[src/rtl/decode_stage_if.sv]
// IF/ID-to-ID/EX bundle for the decode stage: fetch-side inputs, stall back-pressure,
// the registered ID/EX control/operand bundle and the performance counters.
interface decode_stage_if #(
   parameter int DATA_WIDTH    = 32,
   parameter int REG_NUM_WIDTH = 5,
   parameter int COUNT_WIDTH   = 16
);
   logic                     inValid;
   logic [31:0]              insn;
   logic                     flush;
   logic                     stall;
   logic                     exValid;
   logic [5:0]               exOp;
   logic [REG_NUM_WIDTH-1:0] exRs;
   logic [REG_NUM_WIDTH-1:0] exRt;
   logic [REG_NUM_WIDTH-1:0] exRd;
   logic [REG_NUM_WIDTH-1:0] exWrReg;
   logic [4:0]               exShamt;
   logic [DATA_WIDTH-1:0]    exImm;
   logic [25:0]              exJumpTarget;
   logic [3:0]               exAluCode;
   logic                     exAluSrc;
   logic                     exMemToReg;
   logic                     exRegWrite;
   logic                     exMemRead;
   logic                     exMemWrite;
   logic                     exBranch;
   logic                     exBranchNe;
   logic                     exJump;
   logic                     exIllegal;
   logic [COUNT_WIDTH-1:0]   decodeCount;
   logic [COUNT_WIDTH-1:0]   stallCount;

   modport master (
      output inValid, insn, flush,
      input  stall, exValid, exOp, exRs, exRt, exRd, exWrReg, exShamt, exImm,
             exJumpTarget, exAluCode, exAluSrc, exMemToReg, exRegWrite, exMemRead,
             exMemWrite, exBranch, exBranchNe, exJump, exIllegal, decodeCount, stallCount
   );

   modport slave (
      input  inValid, insn, flush,
      output stall, exValid, exOp, exRs, exRt, exRd, exWrReg, exShamt, exImm,
             exJumpTarget, exAluCode, exAluSrc, exMemToReg, exRegWrite, exMemRead,
             exMemWrite, exBranch, exBranchNe, exJump, exIllegal, decodeCount, stallCount
   );
endinterface

[src/rtl/decode_stage.sv]
// MIPS instruction-decode stage: control decode, load-use stall against the instruction
// last issued, ID/EX register with flush, and saturating decode/stall counters.
module decode_stage #(
   parameter int DATA_WIDTH    = 32,
   parameter int REG_NUM_WIDTH = 5,
   parameter int COUNT_WIDTH   = 16,
   parameter int HAZARD_EN     = 1
) (
   input logic           clk,
   input logic           rst,
   decode_stage_if.slave bus_if
);
   localparam int OP_POS    = 26;
   localparam int RS_POS    = 21;
   localparam int RT_POS    = 16;
   localparam int RD_POS    = 11;
   localparam int SHAMT_POS = 6;
   localparam int FUNCT_POS = 0;

   localparam logic [5:0] OP_R    = 6'h00;
   localparam logic [5:0] OP_J    = 6'h02;
   localparam logic [5:0] OP_BEQ  = 6'h04;
   localparam logic [5:0] OP_BNE  = 6'h05;
   localparam logic [5:0] OP_ADDI = 6'h08;
   localparam logic [5:0] OP_SLTI = 6'h0A;
   localparam logic [5:0] OP_ANDI = 6'h0C;
   localparam logic [5:0] OP_ORI  = 6'h0D;
   localparam logic [5:0] OP_LW   = 6'h23;
   localparam logic [5:0] OP_SW   = 6'h2B;

   localparam logic [5:0] FN_ADD = 6'h20;
   localparam logic [5:0] FN_SUB = 6'h22;
   localparam logic [5:0] FN_AND = 6'h24;
   localparam logic [5:0] FN_OR  = 6'h25;
   localparam logic [5:0] FN_SLT = 6'h2A;

   // ADD is code 0 so a bubble (all-zero bundle) reads as a harmless ADD
   localparam logic [3:0] ALU_CODE_ADD = 4'd0;
   localparam logic [3:0] ALU_CODE_SUB = 4'd1;
   localparam logic [3:0] ALU_CODE_AND = 4'd2;
   localparam logic [3:0] ALU_CODE_OR  = 4'd3;
   localparam logic [3:0] ALU_CODE_SLT = 4'd4;

   typedef struct packed {
      logic                     valid;
      logic [5:0]               op;
      logic [REG_NUM_WIDTH-1:0] rs;
      logic [REG_NUM_WIDTH-1:0] rt;
      logic [REG_NUM_WIDTH-1:0] rd;
      logic [REG_NUM_WIDTH-1:0] wr_reg;
      logic [4:0]               shamt;
      logic [DATA_WIDTH-1:0]    imm;
      logic [25:0]              jump_target;
      logic [3:0]               alu_code;
      logic                     alu_src;
      logic                     mem_to_reg;
      logic                     reg_write;
      logic                     mem_read;
      logic                     mem_write;
      logic                     branch;
      logic                     branch_ne;
      logic                     jump;
      logic                     illegal;
   } ex_t;

   ex_t ex_q, ex_d, dec;

   logic [5:0]               op, funct;
   logic [REG_NUM_WIDTH-1:0] rs, rt, rd;
   logic                     reg_dst, alu_src, mem_to_reg, reg_write, mem_read, mem_write;
   logic                     branch, branch_ne, jump, illegal;
   logic [3:0]               alu_code;
   logic                     rs_used, rt_used, hazard, v;
   logic [COUNT_WIDTH-1:0]   decode_cnt_q, decode_cnt_d, stall_cnt_q, stall_cnt_d;

   assign op    = bus_if.insn[OP_POS +: 6];
   assign funct = bus_if.insn[FUNCT_POS +: 6];
   assign rs    = bus_if.insn[RS_POS +: REG_NUM_WIDTH];
   assign rt    = bus_if.insn[RT_POS +: REG_NUM_WIDTH];
   assign rd    = bus_if.insn[RD_POS +: REG_NUM_WIDTH];
   assign v     = bus_if.inValid;

   always_comb begin
      reg_dst    = 1'b0;
      alu_src    = 1'b0;
      mem_to_reg = 1'b0;
      reg_write  = 1'b0;
      mem_read   = 1'b0;
      mem_write  = 1'b0;
      branch     = 1'b0;
      branch_ne  = 1'b0;
      jump       = 1'b0;
      illegal    = 1'b0;
      alu_code   = ALU_CODE_ADD;
      case (op)
         OP_R: begin
            reg_dst   = 1'b1;
            reg_write = 1'b1;
            case (funct)
               FN_ADD:  alu_code = ALU_CODE_ADD;
               FN_SUB:  alu_code = ALU_CODE_SUB;
               FN_AND:  alu_code = ALU_CODE_AND;
               FN_OR:   alu_code = ALU_CODE_OR;
               FN_SLT:  alu_code = ALU_CODE_SLT;
               default: begin
                  reg_dst   = 1'b0;
                  reg_write = 1'b0;
                  illegal   = 1'b1;
               end
            endcase
         end
         OP_LW: begin
            alu_src    = 1'b1;
            mem_to_reg = 1'b1;
            reg_write  = 1'b1;
            mem_read   = 1'b1;
         end
         OP_SW: begin
            alu_src   = 1'b1;
            mem_write = 1'b1;
         end
         OP_BEQ: begin
            branch   = 1'b1;
            alu_code = ALU_CODE_SUB;
         end
         OP_BNE: begin
            branch    = 1'b1;
            branch_ne = 1'b1;
            alu_code  = ALU_CODE_SUB;
         end
         OP_ADDI, OP_SLTI, OP_ANDI, OP_ORI: begin
            alu_src   = 1'b1;
            reg_write = 1'b1;
            if (op == OP_SLTI)      alu_code = ALU_CODE_SLT;
            else if (op == OP_ANDI) alu_code = ALU_CODE_AND;
            else if (op == OP_ORI)  alu_code = ALU_CODE_OR;
         end
         OP_J:    jump    = 1'b1;
         default: illegal = 1'b1;
      endcase
   end

   always_comb begin
      dec             = '0;
      dec.valid       = v;
      dec.op          = op;
      dec.rs          = rs;
      dec.rt          = rt;
      dec.rd          = rd;
      dec.wr_reg      = (reg_dst && v) ? rd : rt;
      dec.shamt       = bus_if.insn[SHAMT_POS +: 5];
      dec.imm         = (op == OP_ANDI || op == OP_ORI) ?
                        {{(DATA_WIDTH-16){1'b0}}, bus_if.insn[15:0]} :
                        {{(DATA_WIDTH-16){bus_if.insn[15]}}, bus_if.insn[15:0]};
      dec.jump_target = bus_if.insn[25:0];
      dec.alu_code    = alu_code;
      dec.alu_src     = alu_src & v;
      dec.mem_to_reg  = mem_to_reg & v;
      dec.reg_write   = reg_write & v;
      dec.mem_read    = mem_read & v;
      dec.mem_write   = mem_write & v;
      dec.branch      = branch & v;
      dec.branch_ne   = branch_ne & v;
      dec.jump        = jump & v;
      dec.illegal     = illegal & v;
   end

   // rt of an I-type ALU op or load is a destination, not a source
   assign rs_used = (op != OP_J);
   assign rt_used = (op == OP_R) || (op == OP_BEQ) || (op == OP_BNE) || (op == OP_SW);

   assign hazard = (HAZARD_EN != 0) && v && ex_q.valid && ex_q.mem_read &&
                   (ex_q.wr_reg != '0) &&
                   ((rs_used && (ex_q.wr_reg == rs)) || (rt_used && (ex_q.wr_reg == rt)));

   assign bus_if.stall = hazard && !bus_if.flush;

   always_comb begin
      ex_d         = (bus_if.flush || hazard) ? '0 : dec;
      decode_cnt_d = decode_cnt_q;
      stall_cnt_d  = stall_cnt_q;
      if (ex_d.valid && (decode_cnt_q != '1)) decode_cnt_d = decode_cnt_q + COUNT_WIDTH'(1);
      if (bus_if.stall && (stall_cnt_q != '1)) stall_cnt_d = stall_cnt_q + COUNT_WIDTH'(1);
   end

   always_ff @(posedge clk) begin
      if (rst) begin
         ex_q         <= '0;
         decode_cnt_q <= '0;
         stall_cnt_q  <= '0;
      end else begin
         ex_q         <= ex_d;
         decode_cnt_q <= decode_cnt_d;
         stall_cnt_q  <= stall_cnt_d;
      end
   end

   assign bus_if.exValid      = ex_q.valid;
   assign bus_if.exOp         = ex_q.op;
   assign bus_if.exRs         = ex_q.rs;
   assign bus_if.exRt         = ex_q.rt;
   assign bus_if.exRd         = ex_q.rd;
   assign bus_if.exWrReg      = ex_q.wr_reg;
   assign bus_if.exShamt      = ex_q.shamt;
   assign bus_if.exImm        = ex_q.imm;
   assign bus_if.exJumpTarget = ex_q.jump_target;
   assign bus_if.exAluCode    = ex_q.alu_code;
   assign bus_if.exAluSrc     = ex_q.alu_src;
   assign bus_if.exMemToReg   = ex_q.mem_to_reg;
   assign bus_if.exRegWrite   = ex_q.reg_write;
   assign bus_if.exMemRead    = ex_q.mem_read;
   assign bus_if.exMemWrite   = ex_q.mem_write;
   assign bus_if.exBranch     = ex_q.branch;
   assign bus_if.exBranchNe   = ex_q.branch_ne;
   assign bus_if.exJump       = ex_q.jump;
   assign bus_if.exIllegal    = ex_q.illegal;
   assign bus_if.decodeCount  = decode_cnt_q;
   assign bus_if.stallCount   = stall_cnt_q;
endmodule

[src/flat_wrapper.sv]
// flat-port wrapper written by rule: the top's interface ports become plain ports
module decode_stage_flat 
#(
   parameter int DATA_WIDTH    = 32,
   parameter int REG_NUM_WIDTH = 5,
   parameter int COUNT_WIDTH   = 16,
   parameter int HAZARD_EN     = 1
)
  (clk, rst, bus_if_inValid, bus_if_insn, bus_if_flush, bus_if_stall, bus_if_exValid, bus_if_exOp, bus_if_exRs, bus_if_exRt, bus_if_exRd, bus_if_exWrReg, bus_if_exShamt, bus_if_exImm, bus_if_exJumpTarget, bus_if_exAluCode, bus_if_exAluSrc, bus_if_exMemToReg, bus_if_exRegWrite, bus_if_exMemRead, bus_if_exMemWrite, bus_if_exBranch, bus_if_exBranchNe, bus_if_exJump, bus_if_exIllegal, bus_if_decodeCount, bus_if_stallCount);
  decode_stage_if #(.DATA_WIDTH(DATA_WIDTH), .REG_NUM_WIDTH(REG_NUM_WIDTH), .COUNT_WIDTH(COUNT_WIDTH)) bus_if_i ();
  input logic clk;
  input logic rst;
  input wire logic [$bits(bus_if_i.inValid)-1:0] bus_if_inValid;
  input wire logic [$bits(bus_if_i.insn)-1:0] bus_if_insn;
  input wire logic [$bits(bus_if_i.flush)-1:0] bus_if_flush;
  output wire logic [$bits(bus_if_i.stall)-1:0] bus_if_stall;
  output wire logic [$bits(bus_if_i.exValid)-1:0] bus_if_exValid;
  output wire logic [$bits(bus_if_i.exOp)-1:0] bus_if_exOp;
  output wire logic [$bits(bus_if_i.exRs)-1:0] bus_if_exRs;
  output wire logic [$bits(bus_if_i.exRt)-1:0] bus_if_exRt;
  output wire logic [$bits(bus_if_i.exRd)-1:0] bus_if_exRd;
  output wire logic [$bits(bus_if_i.exWrReg)-1:0] bus_if_exWrReg;
  output wire logic [$bits(bus_if_i.exShamt)-1:0] bus_if_exShamt;
  output wire logic [$bits(bus_if_i.exImm)-1:0] bus_if_exImm;
  output wire logic [$bits(bus_if_i.exJumpTarget)-1:0] bus_if_exJumpTarget;
  output wire logic [$bits(bus_if_i.exAluCode)-1:0] bus_if_exAluCode;
  output wire logic [$bits(bus_if_i.exAluSrc)-1:0] bus_if_exAluSrc;
  output wire logic [$bits(bus_if_i.exMemToReg)-1:0] bus_if_exMemToReg;
  output wire logic [$bits(bus_if_i.exRegWrite)-1:0] bus_if_exRegWrite;
  output wire logic [$bits(bus_if_i.exMemRead)-1:0] bus_if_exMemRead;
  output wire logic [$bits(bus_if_i.exMemWrite)-1:0] bus_if_exMemWrite;
  output wire logic [$bits(bus_if_i.exBranch)-1:0] bus_if_exBranch;
  output wire logic [$bits(bus_if_i.exBranchNe)-1:0] bus_if_exBranchNe;
  output wire logic [$bits(bus_if_i.exJump)-1:0] bus_if_exJump;
  output wire logic [$bits(bus_if_i.exIllegal)-1:0] bus_if_exIllegal;
  output wire logic [$bits(bus_if_i.decodeCount)-1:0] bus_if_decodeCount;
  output wire logic [$bits(bus_if_i.stallCount)-1:0] bus_if_stallCount;
  assign bus_if_i.inValid = bus_if_inValid;
  assign bus_if_i.insn = bus_if_insn;
  assign bus_if_i.flush = bus_if_flush;
  assign bus_if_stall = bus_if_i.stall;
  assign bus_if_exValid = bus_if_i.exValid;
  assign bus_if_exOp = bus_if_i.exOp;
  assign bus_if_exRs = bus_if_i.exRs;
  assign bus_if_exRt = bus_if_i.exRt;
  assign bus_if_exRd = bus_if_i.exRd;
  assign bus_if_exWrReg = bus_if_i.exWrReg;
  assign bus_if_exShamt = bus_if_i.exShamt;
  assign bus_if_exImm = bus_if_i.exImm;
  assign bus_if_exJumpTarget = bus_if_i.exJumpTarget;
  assign bus_if_exAluCode = bus_if_i.exAluCode;
  assign bus_if_exAluSrc = bus_if_i.exAluSrc;
  assign bus_if_exMemToReg = bus_if_i.exMemToReg;
  assign bus_if_exRegWrite = bus_if_i.exRegWrite;
  assign bus_if_exMemRead = bus_if_i.exMemRead;
  assign bus_if_exMemWrite = bus_if_i.exMemWrite;
  assign bus_if_exBranch = bus_if_i.exBranch;
  assign bus_if_exBranchNe = bus_if_i.exBranchNe;
  assign bus_if_exJump = bus_if_i.exJump;
  assign bus_if_exIllegal = bus_if_i.exIllegal;
  assign bus_if_decodeCount = bus_if_i.decodeCount;
  assign bus_if_stallCount = bus_if_i.stallCount;
  decode_stage #(.DATA_WIDTH(DATA_WIDTH), .REG_NUM_WIDTH(REG_NUM_WIDTH), .COUNT_WIDTH(COUNT_WIDTH), .HAZARD_EN(HAZARD_EN)) u_core (.clk(clk), .rst(rst), .bus_if(bus_if_i));
endmodule
[config.mk]
export PLATFORM = asap7
export DESIGN_NAME = decode_stage_flat
export DESIGN_NICKNAME = d
export VERILOG_FILES = /design/src/rtl/decode_stage_if.sv /design/src/rtl/decode_stage.sv /design/src/flat_wrapper.sv
export SDC_FILE = /design/constraint.sdc
export NUM_CORES = 1
export LEC_CHECK = 0
export BUFFER_PORTS_ARGS = -buffer_cell BUFx2_ASAP7_75t_R
export CAP_MARGIN = 25
export CELL_PAD_IN_SITES_DETAIL_PLACEMENT = 1
export CELL_PAD_IN_SITES_GLOBAL_PLACEMENT = 1
export CORE_MARGIN = 3
export CORE_UTILIZATION = 39
export CORNER = BC
export CTS_BUF_LIST = BUFx8_ASAP7_75t_R
export DETAILED_ROUTE_END_ITERATION = 6
export PLACE_DENSITY = 0.92
export SLEW_MARGIN = 15
export SYNTH_ARGS = -nofsm -noshare
export SYNTH_HDL_FRONTEND = slang
export SYNTH_SLANG_ARGS = --single-unit
export TNS_END_PERCENT = 30
[constraint.sdc]
# times in ps, capacitances in fF
create_clock -name clk -period 315 [get_ports clk]
set_input_delay 63 -clock clk [delete_from_list [all_inputs] [get_ports clk]]
set_output_delay 63 -clock clk [all_outputs]
set_load 5 [all_outputs]
==> results.ini, run 1 <==
[routing]
wl_m2_um=528
dr.pass1.iters=4
wl_m4_um=335
via_per_inst=6.44
drt-total-wl_mm=1.79
drt.antenna.violating_nets=0
drtIter0Drc=130
drt-wirelength-per-cell_um=2.44
num_vias=4710
drc_errors=0
wl_m3_um=773

[timing]
period_share=0.903
rsz0062_at_grt=false
finalSetupViolCount=0
finalHoldViolations=0
min_period_ps=284
slew_violations=0
tightest_slew_ps=66.3
setup_slack_ps=30.5
max_freq_mhz=3510
worst_clock_skew_ps=2.35
relSlewSlack=0.793
fin_setup_tns_ps=0

[placed_design]
dp.cells=716
place_area_um2=70.8
gp_congestion=0.563
pre_cts_ws_ps=30.2
io_buffer_count=170
dp_hpwl_mm=1.53

[floorplanning]
die_h_um=18.5
initial_utilization=0.402
num_rows=45
die_w_um=18.5
coreArea_um2=151
ios=172
dieArea_um2=341

[critical_path]
end_kind=primary output
crit_arrival_ps=222
path_max_fanout=9
slowest_stage=OR5x1
crit_top_cell=BUFx2
criticalPathCategory=in2out
crit_path_start_kind=input port
critPathRequiredTime_ps=252
cp_cell_sequence=BUFx2 > OR2x2 > OR5x1 > AND3x1 > AO21x1 > AND2x2 > BUFx2
cpPeakStageDelay_ps=44

[synth]
synth_flop_cell=DFFHQNx1
async_flop_share=0
ys_types=35
netlist_area_um2=60.7
syn_inst=523
ys_warn_count=1
syn_avg_cell_area_um2=0.116
yosysSeqAreaShare=0.394
synth_fp_nets=559
ys_seq_elements=82

[power]
p_leak_nw=46.2
ir_drop_mv=3.38
p_total_uw=828
p_per_area_nw_per_um2=11300

[final_layout]
fin_area_um2=72.9
final_cells=731
nets=673
synthToLayoutAreaGrowth_pct=20.2
n_antenna_cell=0
layout-drive-gt1-share=0.429
mostFrequentLayoutCells=BUFx2 (170), INVx1 (104), DFFHQNx1 (82), AND2x2 (50), AO21x1 (32)
final_common_cell=BUFx2

[grt]
gr-total-overflow=0
grt_pass1_vias=4748
grt_use_total=0.0621
grt_max_degree=42
grt_pass1_wl_mm=2.66

[clock_network]
cts.path.max_buffers=2
cts_repair_resize_count=0
cts_setup_buffers=0
cts_max_level=3
clk_latency_ps=41
path_clk_slew_ps=12
cts_tree=built
hold_buffers=0
cts_root_buffer=BUFx8
cts_sinks=82
numCtsBuffers=9

[job]
maxCapViolations=0

[min_path]
hold_path.class=in2reg

[outcome]
status=complete, no violations

metrics by stage:
stage,utilization,hold WS [ps]
floorplan,-,37.0
global placement,0.469,38.3
detailed placement,0.469,38.6
CTS,0.483,31.9
global route,0.483,32.0
finish,0.483,34.1
cell families after synthesis:
group	after synthesis	synth area share
AND/OR/NAND/NOR	193	0.309
XOR/XNOR	9	0.0238
other	1	0.000721
AO/OA/AOI/OAI	63	0.109
buffers and inverters	175	0.164
flip-flops	82	0.394
worst paths after layout:
path                                from                            end  slack [ps]  depth (start not counted)
min                       bus_if_insn[7]  u_core.bus_if.exJumpTarget[7]          34                          2
max                      bus_if_insn[29]                   bus_if_stall          31                          7
max reg2reg  u_core.bus_if.stallCount[1]   u_core.bus_if.stallCount[10]          73                          6
min reg2reg  u_core.bus_if.stallCount[7]    u_core.bus_if.stallCount[7]          39                          1
area by class of cell:
| cell class | instances | area [um2] |
|---|---|---|
| Timing Repair Buffer | 175 | 12.9 |
| Tap cell | 90 | 2.62 |
| Tie cell | 1 | 0.0437 |
| Sequential cell | 82 | 23.9 |
| Multi-Input combinational cell | 265 | 26.8 |
| Inverter | 103 | 4.55 |
| Clock inverter | 4 | 0.233 |
| Fill cell | 1089 | 78.0 |
| Clock buffer | 11 | 1.92 |
report_power, final:
part	total (mW)	switching, mW	internal (mW)	leakage [nW]
logic	0.123	0.0754	0.0475	31.0
registers	0.405	0.00413	0.401	13.4
clock network	0.300	0.138	0.162	1.80
cells in the mapped netlist (9+ instances only):
cell	number	share of area
INVx1	102	0.074
DFFHQNx1	82	0.39
BUFx2	66	0.079
AND2x2	50	0.072
AO21x1	32	0.046
AND3x1	30	0.043
NOR2x1	24	0.035
NAND2x1	18	0.026
OR3x1	16	0.023
OA21x2	12	0.020
AND5x1	10	0.019
OR4x1	10	0.017
AND4x1	9	0.015
OR5x1	9	0.017
state kept, by name, summed over array words and instances (netlist names), 3 cells and up:
name and flops:
u_core.bus_if.decodeCount 16, u_core.bus_if.stallCount 16, u_core.bus_if.exJumpTarget 14, u_core.bus_if.exRt 4, u_core.bus_if.exOp 6, u_core.bus_if.exAluCode 3, u_core.bus_if.exWrReg 5, u_core.bus_if.exRs 4
u_core.bus_if.exRd 4
per-layer routing:
metal,track usage,vias up,part of all wire
M1,-,1859,-
M6,0,0,0
M7,0,-,0
M3,0.116,317,0.43
M2,0.0975,2437,0.30
M4,0.0629,97,0.19
M5,0.0323,0,0.083
critical path, delay by kind of cell:
family	cells	cell delay (ps)
AND/OR/NAND/NOR	4	100
buffers and inverters	2	38
AO/OA/AOI/OAI	1	18
Note: power is estimated with default switching activity, not from simulation.
==> run 2: changes to the inputs <==
- CTS_BUF_LIST: BUFx8_ASAP7_75t_R -> BUFx4_ASAP7_75t_R
- RECOVER_POWER: not set -> 100
- clock period: 315 -> 280 ps (I/O delays scaled with it)
==> run 2 against run 1 <==
Count of clock-buffer cells in the layout decreased by 2; wire length is 0.34% higher; global-route usage barely moved; setup slack lost 24 ps; die area did not move; sequential power is 12% higher; non-clock buffer count grew 8; total power grew 1.0%; largest power group unchanged.
==> results.ini, run 2 (synthesis results as in run 1) <==
[outcome]
status=complete, no violations

[floorplanning]
dieArea_um2=341  ; unchanged
die_w_um=18.5  ; unchanged
die_h_um=18.5  ; unchanged
initial_utilization=0.402  ; unchanged
coreArea_um2=151  ; unchanged
num_rows=45  ; unchanged
ios=172  ; unchanged

[critical_path]
crit_path_start_kind=flop
r2r-start=u_core.bus_if.exWrReg[3]
end_kind=primary output
slowest_stage=DFFHQNx1
criticalPathCategory=reg2out
cpPeakStageDelay_ps=48  ; +4 ps
crit_arrival_ps=217  ; -4 ps
critical_path.top_delay_family=simple AND/OR/NAND/NOR gates
path_max_fanout=4  ; -5
cp_cell_sequence=XNOR2x2 > OR4x1 > NOR2x1 > AO21x1 > AND2x2 > BUFx3
crit_start=u_core.bus_if.exWrReg[2]
critPathBufInv=1  ; -1
critPathRequiredTime_ps=224  ; -28 ps

[clock_network]
path_clk_slew_ps=20  ; +8 ps
clk_latency_ps=49  ; +8 ps
cts.path.max_buffers=2  ; unchanged
numCtsBuffers=9  ; unchanged
cts_max_level=3  ; unchanged
cts_root_buffer=BUFx4
hold_buffers=0  ; unchanged
cts_sinks=82  ; unchanged
cts_tree=built

[min_path]
hold_path.class=in2reg
hp-start=bus_if_insn[7]

[final_layout]
n_antenna_cell=0  ; unchanged
mostFrequentLayoutCells=BUFx2 (176), INVx1 (103), DFFHQNx1 (81), AND2x2 (50), AO21x1 (32)
nets=681  ; +1.2%
layout-drive-gt1-share=0.442  ; +0.0132
finish.utilization=0.483  ; about the same
final_common_cell=BUFx2
synthToLayoutAreaGrowth_pct=20.1  ; about the same
fin_area_um2=72.9  ; about the same

[grt]
gr-total-overflow=0  ; unchanged
grt_use_total=0.0623  ; +0.000155
grt_pass1_wl_mm=2.66  ; +0.34%
grt_max_degree=24  ; -43%
grt_pass1_vias=4821  ; +1.5%

[timing]
relSlewSlack=0.766  ; -0.0265
max_freq_mhz=3660
min_period_ps=273
period_share=0.977
finalSetupViolCount=0  ; unchanged
worst_clock_skew_ps=3.82  ; +1.47 ps
tightest_slew_ps=74.7  ; +8.48 ps
slew_violations=0  ; unchanged
finalHoldViolations=0  ; unchanged

[placed_design]
io_buffer_count=170  ; unchanged
place_area_um2=71.2  ; +0.54%
dp_hpwl_mm=1.54  ; +1.3%
gp_congestion=0.571  ; +1.4%

[routing]
num_vias=4717  ; +0.15%
drtIter0Drc=112  ; -14%
via_per_inst=6.38  ; -0.94%
dr.pass1.iters=4  ; unchanged
drt-wirelength-per-cell_um=2.42  ; -0.75%
drt-total-wl_mm=1.79  ; +0.34%
drc_errors=0  ; unchanged
drt.antenna.violating_nets=0  ; unchanged

[power]
p_per_area_nw_per_um2=11500  ; +1.1%
ir_drop_mv=2.77  ; -18%
p_leak_nw=46.2  ; about the same

[job]
maxCapViolations=0  ; unchanged

run 2: area by class of cell:
type | instances | area [um2]
Fill cell | 1096 | 78.0
Multi-Input combinational cell | 265 | 27.0
Sequential cell | 82 | 23.9
Timing Repair Buffer | 183 | 13.4
Inverter | 103 | 4.51
Tap cell | 90 | 2.62
Clock buffer | 9 | 0.919
Clock inverter | 6 | 0.423
Tie cell | 1 | 0.0437
run 2: what timing repair did:
action | in CTS | in global routing
endpoints found under the setup margin | 1 | 1
pin swaps | 1 | 4
endpoints found under the hold margin | 0 | 0
setup buffers | 4 | 1
gates resized for setup | 1 | 4
run 2: metrics by stage:
stage | power [mW] | instances | hold WS [ps] | TNS [ps] | setup WS (ps)
floorplan | 0.575 | 523 | 37.0 | 0 | 34.4
global placement | 0.609 | 719 | 38.4 | 0 | 17.0
detailed placement | 0.611 | 719 | 39.0 | 0 | 15.6
CTS | 0.842 | 738 | 16.7 | 0 | 0.0995
global route | 0.860 | 739 | 15.2 | -0.296 | -0.296
finish | 0.836 | 739 | 18.0 | 0 | 6.51
run 2: final timing paths:
kind | endpoint | slack (ps) | cells past startpoint
setup / recovery | bus_if_stall | 7 | 6
setup reg to reg | u_core.bus_if.exRs[2] | 24 | 8
hold / removal | u_core.bus_if.exJumpTarget[7] | 18 | 2
hold reg to reg | u_core.bus_if.stallCount[7] | 39 | 1
run 2: layer usage:
layer,wire length (um),vias to the layer above,track usage
M7,0,-,0
M6,0,0,0
M5,125,2,0.0255
M4,317,102,0.0604
M3,820,300,0.123
M2,528,2438,0.0980
M1,-,1875,-
run 2: power by group:
group	internal (mW)	switching, mW	total (mW)
clock	0.0866	0.156	0.242
sequential	0.448	0.00430	0.452
combinational	0.0549	0.0864	0.141
total	0.590	0.246	0.836
==> run 3: changes to the inputs <==
--- a/config.mk
+++ b/config.mk
@@ -7,3 +7,3 @@
 export LEC_CHECK = 0
-export BUFFER_PORTS_ARGS = -buffer_cell BUFx2_ASAP7_75t_R
+export BUFFER_PORTS_ARGS = -buffer_cell BUFx3_ASAP7_75t_R
 export CAP_MARGIN = 25
==> constraint.sdc (replaced) <==
# times in ps, capacitances in fF
create_clock -name clk -period 280 [get_ports clk]
set_input_delay 0 -clock clk [delete_from_list [all_inputs] [get_ports clk]]
set_output_delay 0 -clock clk [all_outputs]
set_load 5 [all_outputs]
==> run 3 against run 2 <==
Register-to-register slack about the same; core utilization up 5.8 points; combinational power up 30%; hold slack worse by 16 ps; wire length up 24%; die area unchanged; non-clock buffer count up 117; critical path type is now reg2reg.
==> results.ini, run 3 (synthesis results as in run 1) <==
[clock_network]
cts_setup_buffers=0  ; -4
path_clk_slew_ps=21  ; about the same
cts_sinks=82  ; unchanged
clk_latency_ps=49  ; about the same
cts.path.max_buffers=2  ; unchanged
cts_root_buffer=BUFx4
cts_max_level=3  ; unchanged
numCtsBuffers=9  ; unchanged
cts_tree=built

[routing]
via_per_inst=6.40  ; +0.23%
top_layer=M5
dr.pass1.iters=2  ; -2
wl_m4_um=303  ; -4.4%
drtIter0Drc=90  ; -20%
num_vias=5483  ; +16%
wl_m2_um=668  ; +27%
drt-wirelength-per-cell_um=2.60  ; +7.3%
wl_m3_mm=1.11  ; +35%
drc_errors=0  ; unchanged
drt.antenna.violating_nets=0  ; unchanged
drt-total-wl_mm=2.23  ; +24%

[floorplanning]
initial_utilization=0.402  ; unchanged
ios=172  ; unchanged
num_rows=45  ; unchanged
coreArea_um2=151  ; unchanged
dieArea_um2=341  ; unchanged
die_w_um=18.5  ; unchanged
die_h_um=18.5  ; unchanged

[power]
power.share.combinational=0.207  ; +0.038
internal_power_uw=619  ; +5.0%
pwr-share-seq=0.512  ; -0.029
p_leak_nw=51.9  ; +12%
ir_drop_mv=2.70  ; -2.7%
clock_power_share=0.281  ; -0.009
switchingPower_uw=265  ; +7.5%
p_per_area_nw_per_um2=10800  ; -5.7%
switching_share=0.300  ; +0.00499

[timing]
tightest_slew_ps=74.7  ; -0.0838 ps
max_freq_mhz=3900  ; +6.6%
finalSetupViolCount=0  ; unchanged
worst_clock_skew_ps=4.38  ; +0.553 ps
rsz0062_at_grt=false
min_period_ps=256  ; -17.0 ps
finalHoldViolations=0  ; unchanged
fin_setup_tns_ps=0  ; unchanged
slew_violations=0  ; unchanged
relSlewSlack=0.767  ; about the same
period_share=0.916  ; -0.0607

[critical_path]
end_kind=flop
criticalPathCategory=reg2reg
crit_path_start_kind=flop
critPathRequiredTime_ps=321  ; +97 ps
path_max_fanout=41  ; +37
crit_arrival_ps=297  ; +80 ps

[grt]
grt_use_total=0.0768  ; +0.0145
gr-total-overflow=0  ; unchanged
grt_pass1_vias=5641  ; +17%
grt_max_degree=42  ; +75%
grt_pass1_wl_mm=3.24  ; +22%

[min_path]
hold_path.class=in2reg

[placed_design]
io_buffer_count=170  ; unchanged
dp_hpwl_mm=1.53  ; -1.0%
gp_congestion=0.561  ; -1.7%

[final_layout]
layout-drive-gt1-share=0.524  ; +0.0819
finish.utilization=0.541  ; +0.0585
n_antenna_cell=0  ; unchanged
nFillCells=1225  ; +12%
mostFrequentLayoutCells=BUFx2 (263), INVx1 (103), DFFHQNx1 (82), AND2x2 (50), BUFx3 (36)
final_common_cell=BUFx2
nets=798  ; +17%
synthToLayoutAreaGrowth_pct=34.7
multiInputGateArea_um2=26.8  ; -0.86%
register_area_um2=23.9  ; about the same

[job]
maxCapViolations=0  ; unchanged

[outcome]
status=complete, no violations

[run 3: worst max-delay path: stages (launching register included)]
cell      delay (ps)
DFFHQNx1          55
AND5x1            38
NOR3x1            18
AND4x2            21
AOI211x1          22
BUFx6f            24
AND2x2            23
BUFx2             14
OA21x2            16
[run 3: path summary, 6_finish.rpt]
path | endpoint | slack (ps) | cells past startpoint | startpoint
worst min register to register | u_core.bus_if.stallCount[7] | 39 | 1 | u_core.bus_if.stallCount[7]
worst max-delay path | u_core.bus_if.exImm[16] | 24 | 8 | u_core.bus_if.exWrReg[0]
worst max register to register | u_core.bus_if.exImm[16] | 24 | 8 | u_core.bus_if.exWrReg[0]
worst min-delay path | u_core.bus_if.exJumpTarget[1] | 2 | 5 | bus_if_insn[1]
[run 3: layout make-up]
type,instances,area share
multi-input combinational,265,0.328
sequential,82,0.293
timing repair buffer,300,0.275
inverter,103,0.0551
tap,90,0.0321
clock buffer,9,0.0112
clock inverter,7,0.00571
tie,1,0.000535
[run 3: metrics by stage]
stage / instances / setup slack [ps] / total power [mW] / hold slack [ps] / instance area, um2
6_report: 857 / 23.5 / 0.884 / 2.34 / 81.7
5_1_grt: 857 / 18.3 / 0.906 / 1.01 / 81.7
4_1_cts: 855 / 36.2 / 0.890 / 0.121 / 83.6
3_5_place_dp: 715 / 37.4 / 0.622 / 14.2 / 73.2
3_3_place_gp: 715 / 42.0 / 0.620 / 14.1 / 73.2
2_1_floorplan: 523 / 48.2 / 0.575 / -0.538 / 60.7
[run 3: power by group through the flow]
stage / clock (mW) / sequential [mW] / combinational [mW]
2_1_floorplan: 0 / 0.469 / 0.106
3_3_place_gp: 0 / 0.469 / 0.151
3_5_place_dp: 0 / 0.470 / 0.153
4_1_cts: 0.249 / 0.453 / 0.189
5_1_grt: 0.264 / 0.453 / 0.190
6_report: 0.248 / 0.453 / 0.183
[run 3: what timing repair did]
action | in CTS | in global routing
hold buffers | 124 | 2
endpoints found under the hold margin | 64 | 2
resized for setup | 0 | 0
[run 3: per-layer routing]
metal / global-route usage / up-vias
M2: 0.125 / 2882
M6: 0 / 0
M3: 0.164 / 376
M7: 0 / -
M5: 0.0351 / 0
M4: 0.0494 / 115
M1: - / 2110
